==> src/rtl/router_pkg.sv <==
// Shared router types: flit layout, pipeline bus, output-port FSM states and constants.
package router_pkg;

    localparam int NUM_OF_PORTS    = 5;
    localparam int OUT_BUF_CREDITS = 4;
    localparam int FLIT_DATA_W     = 16;
    localparam int FLIT_DEST_W     = 4;

    typedef enum logic [1:0] {
        HEAD_FLIT = 2'd0,
        BODY_FLIT = 2'd1,
        TAIL_FLIT = 2'd2
    } FLIT_TYPE;

    typedef struct packed {
        FLIT_TYPE               flit_type;
        logic [FLIT_DEST_W-1:0] dest;
    } flit_head_t;

    typedef struct packed {
        flit_head_t             head;
        logic [FLIT_DATA_W-1:0] data;
    } flit_t;

    typedef struct packed {
        flit_t flit;
    } router_pipeline_bus_t;

    typedef enum logic {
        OP_IDLE,
        OP_LOCKED
    } OP_STATE;

endpackage

==> src/rtl/output_port_unit_rr_arbiter.sv <==
// Combinational round-robin arbiter: one-hot grant to the first requester at or after i_ptr,
// wrapping to the lowest index when nothing at or above the pointer is requesting.
module rr_arbiter #(
    parameter  int N  = 5,
    localparam int PW = (N > 1) ? $clog2(N) : 1
) (
    input  logic [N-1:0]  i_req,
    input  logic [PW-1:0] i_ptr,
    output logic [N-1:0]  o_grant
);

    logic [N-1:0] w_hi;
    logic [N-1:0] w_lo;

    // Scanning downward leaves the lowest qualifying index in each candidate.
    always_comb begin
        w_hi = '0;
        w_lo = '0;
        for (int j = N - 1; j >= 0; j--) begin
            if (i_req[j]) begin
                w_lo = N'(1) << j;
                if (PW'(j) >= i_ptr) begin
                    w_hi = N'(1) << j;
                end
            end
        end
    end

    assign o_grant = (w_hi != '0) ? w_hi : w_lo;

endmodule

==> src/rtl/output_port_unit.sv <==
// Router output port: round-robin grant with wormhole lock, credit-gated flit register toward the link.
// OP_IDLE: no owner, arbitrating i_req | OP_LOCKED: owner holds the port until its tail flit is accepted.
module output_port_unit
    import router_pkg::*;
#(
    parameter  int BUF_CREDITS = OUT_BUF_CREDITS,
    localparam int CREDIT_W    = $clog2(BUF_CREDITS + 1)
) (
    input  logic                      clk,
    input  logic                      rst,
    input  logic [NUM_OF_PORTS-1:0]   i_req,
    output logic [NUM_OF_PORTS-1:0]   o_ack,
    input  logic                      i_flit_valid,
    input  router_pipeline_bus_t      i_flit,
    output logic                      o_ready,
    output logic                      o_flit_valid,
    output router_pipeline_bus_t      o_flit,
    input  logic                      i_credit_ret,
    output logic [CREDIT_W-1:0]       o_credits,
    output logic [NUM_OF_PORTS-1:0]   o_owner,
    output logic [1:0]                o_err
);

    localparam int PW = (NUM_OF_PORTS > 1) ? $clog2(NUM_OF_PORTS) : 1;
    localparam logic [CREDIT_W-1:0] CREDITS_MAX = CREDIT_W'(BUF_CREDITS);

    OP_STATE                 r_state;
    logic [NUM_OF_PORTS-1:0] r_owner;
    logic [PW-1:0]           r_rr_ptr;
    logic [CREDIT_W-1:0]     r_credits;
    logic                    r_flit_valid;
    router_pipeline_bus_t    r_flit;
    logic [1:0]              r_err;

    logic [NUM_OF_PORTS-1:0] w_grant;
    logic [NUM_OF_PORTS-1:0] w_ack;
    logic                    w_has_credit;
    logic                    w_accept;
    logic                    w_tail;
    logic [PW-1:0]           w_owner_idx;
    logic [PW-1:0]           w_next_ptr;

    rr_arbiter #(.N(NUM_OF_PORTS)) u_arb (
        .i_req   (i_req),
        .i_ptr   (r_rr_ptr),
        .o_grant (w_grant)
    );

    assign w_has_credit = (r_credits != '0);
    assign w_accept     = i_flit_valid && w_has_credit && (r_state == OP_LOCKED);
    assign w_tail       = (i_flit.flit.head.flit_type == TAIL_FLIT);

    // While locked the switch sees the owner regardless of i_req, so its mux select stays stable.
    assign w_ack = (r_state == OP_LOCKED) ? r_owner :
                   (w_has_credit ? w_grant : '0);

    always_comb begin
        w_owner_idx = '0;
        for (int j = 0; j < NUM_OF_PORTS; j++) begin
            if (r_owner[j]) begin
                w_owner_idx = PW'(j);
            end
        end
    end

    assign w_next_ptr = (w_owner_idx == PW'(NUM_OF_PORTS - 1)) ? '0 : w_owner_idx + PW'(1);

    always_ff @(posedge clk) begin
        if (rst) begin
            r_state      <= OP_IDLE;
            r_owner      <= '0;
            r_rr_ptr     <= '0;
            r_credits    <= CREDITS_MAX;
            r_flit_valid <= 1'b0;
            r_flit       <= '0;
            r_err        <= '0;
        end else begin
            r_flit_valid <= w_accept;
            if (w_accept) begin
                r_flit <= i_flit;
            end

            case (r_state)
                OP_IDLE: begin
                    if (i_flit_valid) begin
                        r_err[0] <= 1'b1;
                    end
                    if (w_ack != '0) begin
                        r_owner <= w_ack;
                        r_state <= OP_LOCKED;
                    end
                end
                OP_LOCKED: begin
                    if (w_accept && w_tail) begin
                        r_state  <= OP_IDLE;
                        r_owner  <= '0;
                        r_rr_ptr <= w_next_ptr;
                    end
                end
                default: r_state <= OP_IDLE;
            endcase

            // A simultaneous accept and return cancel out.
            case ({w_accept, i_credit_ret})
                2'b10: r_credits <= r_credits - CREDIT_W'(1);
                2'b01: begin
                    if (r_credits == CREDITS_MAX) begin
                        r_err[1] <= 1'b1;
                    end else begin
                        r_credits <= r_credits + CREDIT_W'(1);
                    end
                end
                default: ;
            endcase
        end
    end

    assign o_ack        = w_ack;
    assign o_ready      = w_has_credit;
    assign o_flit_valid = r_flit_valid;
    assign o_flit       = r_flit;
    assign o_credits    = r_credits;
    assign o_owner      = r_owner;
    assign o_err        = r_err;

endmodule

==> config.mk <==
export PLATFORM = asap7
export DESIGN_NAME = output_port_unit
export DESIGN_NICKNAME = d
export VERILOG_FILES = /design/src/rtl/router_pkg.sv /design/src/rtl/output_port_unit_rr_arbiter.sv /design/src/rtl/output_port_unit.sv
export SDC_FILE = /design/constraint.sdc
export NUM_CORES = 1
export LEC_CHECK = 0
export ABC_CLOCK_PERIOD_IN_PS = 270
export BUFFER_PORTS_ARGS = -buffer_cell BUFx4_ASAP7_75t_R
export CORE_AREA = 0.5 0.5 9.8 7.3
export CORNER = BC
export DETAILED_ROUTE_END_ITERATION = 10
export DIE_AREA = 0 0 10.3 7.8
export GPL_ROUTABILITY_DRIVEN = 1
export PLACE_DENSITY_LB_ADDON = 0.3
export SLEW_MARGIN = 10
export SYNTH_ARGS = -nofsm -noshare
export SYNTH_HDL_FRONTEND = slang
export SYNTH_HIERARCHICAL = 1
export SYNTH_MINIMUM_KEEP_SIZE = 0
export SYNTH_SLANG_ARGS = --single-unit
==> constraint.sdc <==
# times in ps, capacitances in fF
create_clock -name clk -period 270 [get_ports clk]
set_clock_uncertainty 15 [all_clocks]
set_input_delay 0 -clock clk [delete_from_list [all_inputs] [get_ports clk]]
set_output_delay 0 -clock clk [all_outputs]
set_load 0.5 [all_outputs]
# == After elaboration in Yosys (flattened, before gate mapping) ==
# Cells that the tools add are included.
# totals
reg_bits,37
out_inout_bits,39
word_cells,70
# op_classes
add_sub_neg,3
order_cmp,5
n_eq_ne,8
muxes,31
bitwise,1
reduce_logical,12
# ops
operator,count
$mux 5,20
$pmux 5 s2,1
$reduce_and 2->1,5
$reduce_bool 5->1,2
$mux 3,3
$add 3x1->3 const B,2
$eq 3x3->1 const B,2
$ge 1x3->1 const A,2
$ge 2x3->1 const A,2
$pmux 3 s2,1
$eq 2x2->1 const B,2
$mux 2,2
$ne 2x2->1 const B,2
$ge 3x3->1 const A,1
$logic_and 1x1->1,3
$mux 1,3
$reduce_bool 3->1,1
$sub 3x1->3 const B,1
$eq 2x1->1 const B,1
$ne 2x1->1 const B,1
$pmux 1 s2,1
$reduce_bool 2->1,1
$not 1->1,1

# == Logic depth before layout (Yosys ltp) ==
# Gate-level depths: netlist (run 1).
# logic_depth
depth_word,18
mapped_depth,10

# == By module ==
# Netlist (run 1), hierarchy kept.
# by_module_without_submodules
module,instances,cells_per_inst,area_each_um2,seq_area_each_um2
output_port_unit,1,192,24.144,10.789
rr_arbiter,1,33,2.843,0.000

# == Worst setup path before layout (run 1) ==
# Ideal clock, no wire load.
# synth_timing
path_kind,register to register
from,register r_rr_ptr[0]
to,"register r_owner[0], in the netlist o_owner[0]"
arrival_time_ps,234.7
required_ps,239.6
setup_slack_ps,4.9
path_stages_with_launch,11
n_path_buf,0
path_cell_list,DFFHQNx1 > INVx1 > OR2x2 > AO21x2 > OA211x2 > AO32x1 > OR3x1 > AO21x1 > AOI211x1 > OA21x2 > AO32x1
# synth_via
elab_chain_len,18
# synth_rtl
element,line_no,rtl
start: declaration,output_port_unit.sv:29,logic [PW-1:0] r_rr_ptr;
start signal: assignment,output_port_unit.sv:97,r_rr_ptr <= w_next_ptr;
$ge 3x3->1,output_port_unit_rr_arbiter.sv:22,if (PW'(j) >= i_ptr) begin
$mux 5,output_port_unit_rr_arbiter.sv:22,
$mux 5,output_port_unit_rr_arbiter.sv:20,if (i_req[j]) begin
$mux 5,output_port_unit_rr_arbiter.sv:22,
$mux 5,output_port_unit_rr_arbiter.sv:20,
$mux 5,output_port_unit_rr_arbiter.sv:22,
$mux 5,output_port_unit_rr_arbiter.sv:20,
$mux 5,output_port_unit_rr_arbiter.sv:22,
[... 3 more ...],n/a,
$reduce_bool 5->1,output_port_unit_rr_arbiter.sv:29,assign o_grant = (w_hi != '0) ? w_hi : w_lo;
$mux 5 (*),output_port_unit_rr_arbiter.sv:29,
via w_grant[1],output_port_unit.sv:35,logic [NUM_OF_PORTS-1:0] w_grant;
$mux 5 (*),output_port_unit.sv:55,(w_has_credit ? w_grant : '0);
$mux 5 (*),output_port_unit.sv:54,assign w_ack = (r_state == OP_LOCKED) ? r_owner :
$reduce_bool 5->1 (*),output_port_unit.sv:88,if (w_ack != '0) begin
$ne 2x2->1 (no source line) (*),n/a,
$reduce_and 2->1 (no source line) (*),n/a,
end signal: assignment,output_port_unit.sv:89,r_owner <= w_ack;
end: declaration,output_port_unit.sv:28,logic [NUM_OF_PORTS-1:0] r_owner;
# The timed path passes the listed nets; every way through them passes the cells marked *. The select of a mux whose other input is x is not followed.
# A chain may end at the register's enable or synchronous reset.

# == Worst setup path after layout (run 1) ==
# layout_timing
from,register r_rr_ptr[1]
to,"register r_owner[1], in the netlist o_owner[1]"
# layout_via
elab_chain_len,18
# layout_rtl
element,line_no
$ge 3x3->1,output_port_unit_rr_arbiter.sv:22
$mux 5,output_port_unit_rr_arbiter.sv:22
$mux 5,output_port_unit_rr_arbiter.sv:20
$mux 5,output_port_unit_rr_arbiter.sv:22
$mux 5,output_port_unit_rr_arbiter.sv:20
$mux 5,output_port_unit_rr_arbiter.sv:22
$mux 5,output_port_unit_rr_arbiter.sv:20
$mux 5,output_port_unit_rr_arbiter.sv:22
[... 3 more ...],n/a
$reduce_bool 5->1,output_port_unit_rr_arbiter.sv:29
$mux 5 (*),output_port_unit_rr_arbiter.sv:29
via w_grant[1],output_port_unit.sv:35
$mux 5 (*),output_port_unit.sv:55
$mux 5 (*),output_port_unit.sv:54
$reduce_bool 5->1,output_port_unit.sv:88
$ne 2x2->1 (no source line),n/a
$reduce_and 2->1 (no source line),n/a
# Marked as above.

==> results.md, run 1 <==
- I/O Buffers: 69
- Core Rows: 25
- CTS tree: done
- Final min period: 261 ps
- Pwr Density: 15100 nW/um2
- Area growth syn-to-layout: 55.7%
- Vias per cell: 5.97
- WS Path Type: reg -> reg
- Total Routing Usage GR: 9.84%
- Setup repair after global routing missed its margin: no
- Commonest cells after routing, fill and taps aside: BUFx2, BUFx4, INVx1
- R2r startpoint: r_rr_ptr[1]
- CTS Buf Count: 5
- Largest net degree at the start of global routing: 48
- Syn Inst Count: 225
- Die Area: 80.3 um2
- Max Fclk: 3830 MHz
- Critical Path RT: 285 ps
- CTS Sinks: 37
- Endpoints failing hold: 0
- Clock buffer depth: 2
- Syn avg cell area: 0.120 um2
- Worst hold start: i_flit_valid
- CP Max Fanout: 5
- Tcrit/Tclk final: 96.7%
- Endpoint type of the worst setup path: flip-flop
- Clk root buf: BUFx2
- Synth Register Bits: 37
- Max VDD drop: 4580 uV
- Pleak: 0.0275 uW
- Status: finished, final reports clean
- GPL Wtd Cong: 0.535
- H-tree lvl count: 2
- Sequential fraction of the synthesis area: 40.0%
- Clock-pin slew of the registers on the worst-case setup and hold paths: 23 ps
- Routed Antenna Nets: 0
- Reg2reg end: o_owner[1]
- DRC violations left: 0
- Syn nets: 257
- Hold path endpoint: o_err[0]
- Ys async rst share: 0%
- Total of max-cap violations: 0
- Number of fill cells: 336
- Final nets: 413
- Data arrival, critical path: 276 ps
- Reg2reg setup slack: 9 ps
- Slew HR: 72.6%
- HP Class: in -> reg
- Final slew viol count: 0
- Synth Warn #: 33
- First-pass GRT wire length: 1.02 mm
- Drt initial violations: 38
- Die width: 10.3 um
- Post-DP Area: 35.3 um2
- Fin Setup TNS: 0 ps
- Netlist Area Pre-Place: 27.0 um2
- WL M2: 227 um
- Gr ovfl total: 0
- CP startpoint kind: flip-flop
- Layout cell share with drive strength beyond 1: 57.7%
- Initial Utilization: 43.3%
- Reg2Reg Depth: 10
- Hold Crit Depth: 5
- WL/cell: 1.45 um
- # IOs: 70
- Diode count: 0
- Chip height: 7.80 um
- DP HPWL: 403 um
- Most common cell after layout, fill and taps aside: BUFx2
- Vias in the first global route: 2536
- Final instance area: 42.0 um2
- DR vias: 2574
- M3 wire length: 306 um
- M4 Wirelength: 60 um
- Clock insertion delay at the later pin of the skew report: 37 ps
- Drt total wl: 623 um
- DRT Pass-1 Iters: 3
- Worst Max-Slew Pin Slew: 87.8 ps
- Core area: 62.3 um2
- Distinct cell type count after synthesis: 29
- Ys flop type: DFFHQNx1
- Setup violators final: 0
[stage by stage]
stage,cells,total power [uW],hold slack (ps),worst slack [ps],utilization (%)
after floorplan,225,422,-3.92,4.89,-
after global placement,340,500,1.76,4.86,56.6
after detailed placement,340,501,2.16,2.15,56.6
after CTS,430,632,1.24,3.17,67.2
after global routing,431,654,2.39,0.731,67.4
final,431,636,1.57,8.79,67.4
[Yosys cell counts (3+ instances only)]
cell type | number | share of area (%)
AND2x2 | 6 | 1.9
AND3x1 | 8 | 2.6
AO21x1 | 9 | 2.9
AO32x1 | 6 | 2.6
AOI21x1 | 4 | 1.7
BUFx2 | 7 | 1.9
BUFx3 | 3 | 0.97
DFFHQNx1 | 37 | 40
INVx1 | 51 | 8.3
NAND2x1 | 29 | 9.4
OA211x2 | 28 | 12
OA21x2 | 5 | 1.9
OR2x2 | 5 | 1.6
OR3x1 | 8 | 2.6
[metal layers]
layer	share of wire (%)	GRT usage, %
M2	36	19.9
M7	0	0
M3	49	20.2
M4	9.6	4.23
M6	0	0
M5	4.5	3.42
[worst max-delay path by stage]
stage | slack, ps | end | cells after the start | start
final | 9 | o_owner[1] | 10 | r_rr_ptr[1]
after global routing | 0.7 | o_owner[1] | 10 | r_rr_ptr[1]
after detailed placement | 2 | o_owner[1] | 10 | r_rr_ptr[1]
after global placement | 5 | o_owner[2] | 10 | r_rr_ptr[1]
after floorplan | 5 | o_owner[0] | 10 | r_rr_ptr[0]
after CTS | 3 | o_owner[1] | 10 | r_rr_ptr[1]
[sequential cells by signal (all words and copies together), names as in the netlist]
signal and cells:
o_flit 22, o_owner 5, o_credits 3, r_rr_ptr 3
o_err 2, o_flit_valid 1, r_state 1
[report_power, final]
group / total [uW] / switching, uW / leakage [uW] / internal (uW)
combinational: 261 / 100 / 0.0212 / 160
sequential: 272 / 22.7 / 0.00598 / 249
clock: 103 / 64.6 / 0.000348 / 38.6
total: 636 / 188 / 0.0275 / 448
[cell type report]
class | count | area [um2] | share of cell area, %
Timing Repair Buffer | 159 | 13.8 | 32.8
Tap cell | 50 | 1.46 | 3.47
Inverter | 52 | 2.35 | 5.59
Sequential cell | 37 | 10.8 | 25.7
Multi-Input combinational cell | 126 | 13.1 | 31.2
Clock buffer | 7 | 0.554 | 1.32
[repair_timing]
item | in CTS | in global routing
hold buffers | 83 | 0
endpoints found under the hold margin | 33 | 0
gates resized for setup | 0 | 2
setup buffers | 0 | 1
setup endpoints to repair | 0 | 5
[kinds of logic after synthesis]
group / after synthesis / share of synthesized area (%)
AOI/OAI and AO/OA: 60 / 25.6
DFF: 37 / 40.0
adders and majority gates: 1 / 0.756
xor gates and xnor gates: 1 / 0.594
and+or+nand+nor: 64 / 21.7
buffers and inverters: 62 / 11.5
[critical path, cell delays in order, from the launching register on]
cell and delay [ps]:
DFFHQNx1 44, INVx2 12, OR2x2 18, AO21x2 17
OA211x2 27, AO32x1 27, OR3x1 21, AO21x1 15
AOI211x1 16, OA21x2 22, AO32x1 18
Power figures use the tool's default switching activity.
==> run 2: changes to the inputs <==
==> constraint.sdc (replaced) <==
# times in ps, capacitances in fF
create_clock -name clk -period 270 [get_ports clk]
set_clock_uncertainty 15 [all_clocks]
set_input_delay 13.5 -clock clk [delete_from_list [all_inputs] [get_ports clk]]
set_output_delay 13.5 -clock clk [all_outputs]
set_load 0.5 [all_outputs]
==> run 2 against run 1 <==
Compared with the run above: clock power about the same; sequential power about the same; wire length decreased by 8.0%; combinational power decreased by 8.0%; cell count decreased by 7.4%; die area unchanged.
==> results.md, run 2 (synthesis results as in run 1) <==
- Status: finished, final reports clean
- Data arrival, critical path: 233 ps
- Total of max-cap violations: 0
- GPL Wtd Cong: 0.535
- Clock insertion delay at the later pin of the skew report: 37 ps
- Core area: 62.3 um2
- Layout cell share with drive strength beyond 1: 53.9%
- Chip height: 7.80 um
- Max reg flops: 22
- First-pass GRT wire length: 943 um
- Tcrit/Tclk final: 97.0%
- Reg2reg end: o_owner[1]
- DRC violations left: 0
- WS Path Type: reg -> out
- Core Rows: 25
- Die Area: 80.3 um2
- Die width: 10.3 um
- Clock buffer depth: 2
- Final slew viol count: 0
- Reg2reg setup slack: 9 ps
- CTS Sinks: 37
- CTS Buf Count: 5
- Pre-CTS setup slack: 2.15 ps
- Fin Setup TNS: 0 ps
- Total Routing Usage GR: 9.05%
- DP HPWL: 403 um
- # IOs: 70
- Gr ovfl total: 0
- CP endpoint: o_ack[2]
- Endpoints failing hold: 0
- Core Util, Final: 63.7%
- Final worst slack: 8.07 ps
- Max VDD drop: 4520 uV
- Setup repair after global routing missed its margin: no
- Initial Utilization: 43.3%
- Commonest cells after routing, fill and taps aside: BUFx4, BUFx2, INVx1
- R2r startpoint: r_rr_ptr[1]
- Worst setup path startpoint: r_rr_ptr[1]
- Pleak: 0.0259 uW
- Number of fill cells: 343
- CP startpoint kind: flip-flop
- Pwr Density: 15500 nW/um2
- DRT Pass-1 Iters: 3
- DR vias: 2412
- Drt initial violations: 54
- Final nets: 381
- Largest net degree at the start of global routing: 48
- CP Max Fanout: 5
- Most common cell after layout, fill and taps aside: BUFx4
- Slew HR: 76.3%
- Diode count: 0
- WL/cell: 1.44 um
- Vias in the first global route: 2344
- Area growth syn-to-layout: 47.1%
- I/O Buffers: 69
- Reg2Reg Depth: 10
- Routed Antenna Nets: 0
- Setup violators final: 0
- Drt total wl: 573 um
- Vias per cell: 6.05
- Power, Total: 615 uW
- Clk root buf: BUFx2
- H-tree lvl count: 2
- Endpoint type of the worst setup path: output pin
- CTS tree: done
- Worst Max-Slew Pin Slew: 75.8 ps
- HP Class: in -> reg
- Max Fclk: 3820 MHz
- Critical Path RT: 242 ps
- Post-DP Area: 35.3 um2
- Final instance area: 39.7 um2
- Clock-pin slew of the registers on the worst-case setup and hold paths: 23 ps
- Final min period: 262 ps
-- run 2: cell count changes in the layout (fill, tap and decap cells not counted), sizes merged --
| cell | previous run | this run |
|---|---|---|
| BUF | 166 | 134 |
-- run 2: metrics by stage --
step / hold WS (ps) / instances
final: 1.62 / 399
after global routing: 0.879 / 399
after CTS: 0.895 / 398
after detailed placement: 15.7 / 340
after global placement: 15.3 / 340
after floorplan: 9.58 / 225
-- run 2: worst min path at each step --
stage | cells after the start | slack, ps | to | startpoint
after floorplan | 1 | 10 | o_flit[0] | i_flit[0]
after global placement | 2 | 15 | o_err[1] | rst
after detailed placement | 2 | 16 | r_rr_ptr[2] | rst
after CTS | 4 | 0.9 | o_err[1] | rst
after global routing | 4 | 0.9 | o_err[1] | rst
final | 4 | 2 | o_err[1] | rst
-- run 2: where the power goes --
| group | switching, uW | internal (uW) |
|---|---|---|
| logic | 94.5 | 146 |
| clock network | 63.9 | 38.6 |
| registers | 22.6 | 249 |
| total | 181 | 434 |
-- run 2: what timing repair did --
| action | 4_1_cts | 5_1_grt |
|---|---|---|
| hold endpoints to repair | 32 | 0 |
| gates resized for setup | 0 | 2 |
| setup buffers | 0 | 1 |
| endpoints found under the setup margin | 0 | 7 |
| hold buffers | 51 | 0 |
-- run 2: cell type report --
| type | count | area, um2 | area share [%] |
|---|---|---|---|
| multi-input cells | 126 | 13.1 | 33.0 |
| well taps | 50 | 1.46 | 3.67 |
| repair buffers | 127 | 11.4 | 28.8 |
| flip-flops and latches | 37 | 10.8 | 27.2 |
| inverters | 52 | 2.35 | 5.91 |
| clock buffers | 7 | 0.554 | 1.40 |
-- run 2: worst max-delay path, cell delays in order (launching register included) --
cell	delay (ps)
DFFHQNx1	44
INVx2	12
OR2x2	18
AO21x2	17
OA211x2	27
AO32x1	25
AND2x2	15
AO22x2	19
BUFx4	18
-- run 2: routing by layer --
metal	share of wire, %	global-route usage (%)	up-vias	routed length [um]
M4	9.8	4.13	50	56
M1	-	-	987	-
M3	46	17.2	155	265
M2	39	19.4	1220	222
M7	0	0	-	0
M5	5.1	3.36	0	29
M6	0	0	0	0
==> run 3: changes to the inputs <==
--- a/config.mk
+++ b/config.mk
@@ -7,15 +7,14 @@
 export LEC_CHECK = 0
 export ABC_CLOCK_PERIOD_IN_PS = 270
 export BUFFER_PORTS_ARGS = -buffer_cell BUFx4_ASAP7_75t_R
-export CORE_AREA = 0.5 0.5 9.8 7.3
+export CORE_AREA = 0.5 0.5 10 7.4
 export CORNER = BC
 export DETAILED_ROUTE_END_ITERATION = 10
-export DIE_AREA = 0 0 10.3 7.8
-export GPL_ROUTABILITY_DRIVEN = 1
+export DIE_AREA = 0 0 10.5 7.9
+export GPL_ROUTABILITY_DRIVEN = 0
 export PLACE_DENSITY_LB_ADDON = 0.3
+export SKIP_LAST_GASP = 1
 export SLEW_MARGIN = 10
 export SYNTH_ARGS = -nofsm -noshare
 export SYNTH_HDL_FRONTEND = slang
-export SYNTH_HIERARCHICAL = 1
-export SYNTH_MINIMUM_KEEP_SIZE = 0
 export SYNTH_SLANG_ARGS = --single-unit
==> run 3 against run 2 <==
Compared with the run above: sequential power increased by 7%; largest cell class unchanged; count of clock-buffer cells in the layout unchanged; total power is 16% higher; synthesized cell count rose by 4.4%; register-to-register slack better by 22 ps.
==> results.md, run 3 <==
- Critical Path RT: 242 ps
- DRC violations left: 0
- CTS Buf Count: 5
- HP Class: in -> reg
- Die width: 10.5 um
- Commonest cells post-synth: INVx1, DFFHQNx1, NAND2x1
- Clock-pin slew of the registers on the worst-case setup and hold paths: 27 ps
- Core area: 63.8 um2
- Inst Count DP: 342
- Largest net degree at the start of global routing: 46
- Most area-consuming cells after synthesis: DFFHQNx1, OA211x2, NAND2x1
- Post-CTS setup buffer count: 0
- Gr ovfl total: 0
- Clk root buf: BUFx2
- Hold Crit Depth: 3
- Final slew viol count: 0
- I/O Buffers: 69
- Netlist Area Pre-Place: 28.8 um2
- Hold path endpoint: o_owner[0]
- Pwr Density: 17600 nW/um2
- Final cell count without fillers: 400
- Delay-heaviest family, CP: compound AO/OA/AOI/OAI gates
- Area growth syn-to-layout: 41.2%
- R2r startpoint: o_credits[0]
- Final nets: 380
- Max Fclk: 3810 MHz
- Share of total power in combinational logic: 40.2%
- WL/cell: 1.55 um
- Syn Inst Count: 235
- Max reg flops: 22
- H-tree lvl count: 2
- Diode count: 0
- Ys async rst share: 0%
- Fin Setup TNS: 0 ps
- Layout cell share with drive strength beyond 1: 52.6%
- Syn nets: 266
- CTS tree: done
- Tcrit/Tclk final: 97.3%
- Sequential fraction of the synthesis area: 37.5%
- Distinct cell type count after synthesis: 32
- Critical-path top delay cell: DFFHQNx1
- Reg2reg setup slack: 31 ps
- Final min period: 263 ps
- Worst Max-Slew Pin Slew: 118 ps
- Core Rows: 25
- Clock power frac: 19.2%
- Worst path cell trace: AND3x1, OA21x2, OA31x2, NOR2x1, AO21x1, BUFx4
- CP startpoint kind: flip-flop
- Total Routing Usage GR: 9.60%
- Pleak: 0.0253 uW
- Slew HR: 63.0%
- DP HPWL: 421 um
- Endpoints failing hold: 0
- Clock buffer depth: 2
- DR vias: 2477
- Synth top area share: 37.5%
- Vias per cell: 6.19
- Status: finished, final reports clean
- Total of max-cap violations: 0
- Chip height: 7.90 um
- Cell Int Power: 503 uW
- Max VDD drop: 4290 uV
- Cell accounting for the most synthesized area: DFFHQNx1
- First-pass GRT wire length: 1.00 mm
- Initial Utilization: 45.1%
- Most common cell after layout, fill and taps aside: BUFx4
- Drt initial violations: 82
- CP Max Fanout: 9
- DRT Pass-1 Iters: 3
- Clock insertion delay at the later pin of the skew report: 40 ps
- Drt total wl: 619 um
- # IOs: 70
- Setup repair after global routing missed its margin: no
- Syn avg cell area: 0.122 um2
- Data arrival, critical path: 234 ps
- WS Path Type: reg -> out
- Setup violators final: 0
- Worst Path Buf+Inv: 1
- Reg2Reg Depth: 5
- Synth Register Bits: 37
- Worst hold start: i_req[0]
- Vias in the first global route: 2385
- Reg2reg end: o_flit[4]
- Endpoint type of the worst setup path: output pin
- Psw: 213 uW
- Worst setup path startpoint: r_rr_ptr[0]
- Commonest cells after routing, fill and taps aside: BUFx4, BUFx2, INVx1
- Worst path max stage delay: 65 ps
- Register share of total power: 40.6%
- Ys flop type: DFFHQNx1
- Synth Warn #: 1
- Sw frac: 29.7%
- Cell with the most instances after synthesis: INVx1
- Routed Antenna Nets: 0
- CTS Sinks: 37
- Die Area: 83.0 um2
run 3: cell types whose count changed after synthesis, sizes merged, moves of 3 or more:
cell | previous run | this run
AND3 | 9 | 6
NOR2 | 2 | 14
BUF | 10 | 15
INV | 52 | 47
run 3: worst max path at each step:
stage          cells after the start  slack, ps      endpoint
6_report                           6          7      o_ack[1]
5_1_grt                            6        0.5      o_ack[1]
4_1_cts                            6          6      o_ack[1]
3_5_place_dp                       6         32    o_owner[4]
3_3_place_gp                       6         35    o_owner[3]
2_1_floorplan                      7         55  o_credits[0]
run 3: repair_timing:
item                       in CTS  in global routing
hold endpoints to repair       31                  2
resized for setup               0                  1
hold buffers                   49                  1
setup endpoints to repair       0                  1
run 3: cells by family after synthesis:
group	Yosys count	synth area share, %
AOI/OAI and AO/OA	62	26.5
and+or+nand+nor	71	22.3
DFF	37	37.5
xor gates and xnor gates	3	1.67
buffers and inverters	62	12.0
run 3: worst min-delay path, cell delays in order:
cell     delay [ps]
BUFx4            19
OA211x2          25
AO32x1           14
run 3: per-stage QoR:
| stage | setup slack [ps] | power (uW) | cell area (um2) | util [%] | hold WS (ps) |
|---|---|---|---|---|---|
| after CTS | 5.67 | 716 | 40.5 | 63.5 | 0.648 |
| final | 7.19 | 716 | 40.6 | 63.7 | 4.25 |
| after global placement | 35.0 | 568 | 36.1 | 56.6 | 18.3 |
| after floorplan | 54.5 | 481 | 28.8 | - | 9.58 |
| after detailed placement | 32.0 | 569 | 36.1 | 56.6 | 18.0 |
| after global routing | 0.510 | 738 | 40.6 | 63.7 | 3.24 |
run 3: layout make-up:
class                           count  area [um2]
Clock buffer                        7       0.714
Clock inverter                      1       0.102
Fill cell                         348        23.2
Inverter                           47        2.06
Multi-Input combinational cell    136        14.5
Sequential cell                    37        10.8
Tap cell                           50        1.46
Timing Repair Buffer              122        10.9
run 3: power by group through the flow:
stage / Sequential (uW) / Combinational, uW / Clock [uW]
floorplan: 294 / 186 / 0
global placement: 299 / 269 / 0
detailed placement: 299 / 270 / 0
CTS: 291 / 287 / 139
global route: 293 / 300 / 145
finish: 291 / 288 / 137
run 3: routing by layer:
layer  part of all wire [%]  vias to the layer above  wire [um]  global-route usage [%]
M1                        -                     1007          -                       -
M3                       45                      167        279                    17.3
M7                        0                        -          0                       0
M2                       40                     1259        250                    22.7
M6                        0                        0          0                       0
M4                       10                       44         63                    3.12
M5                      4.2                        0         26                    3.62
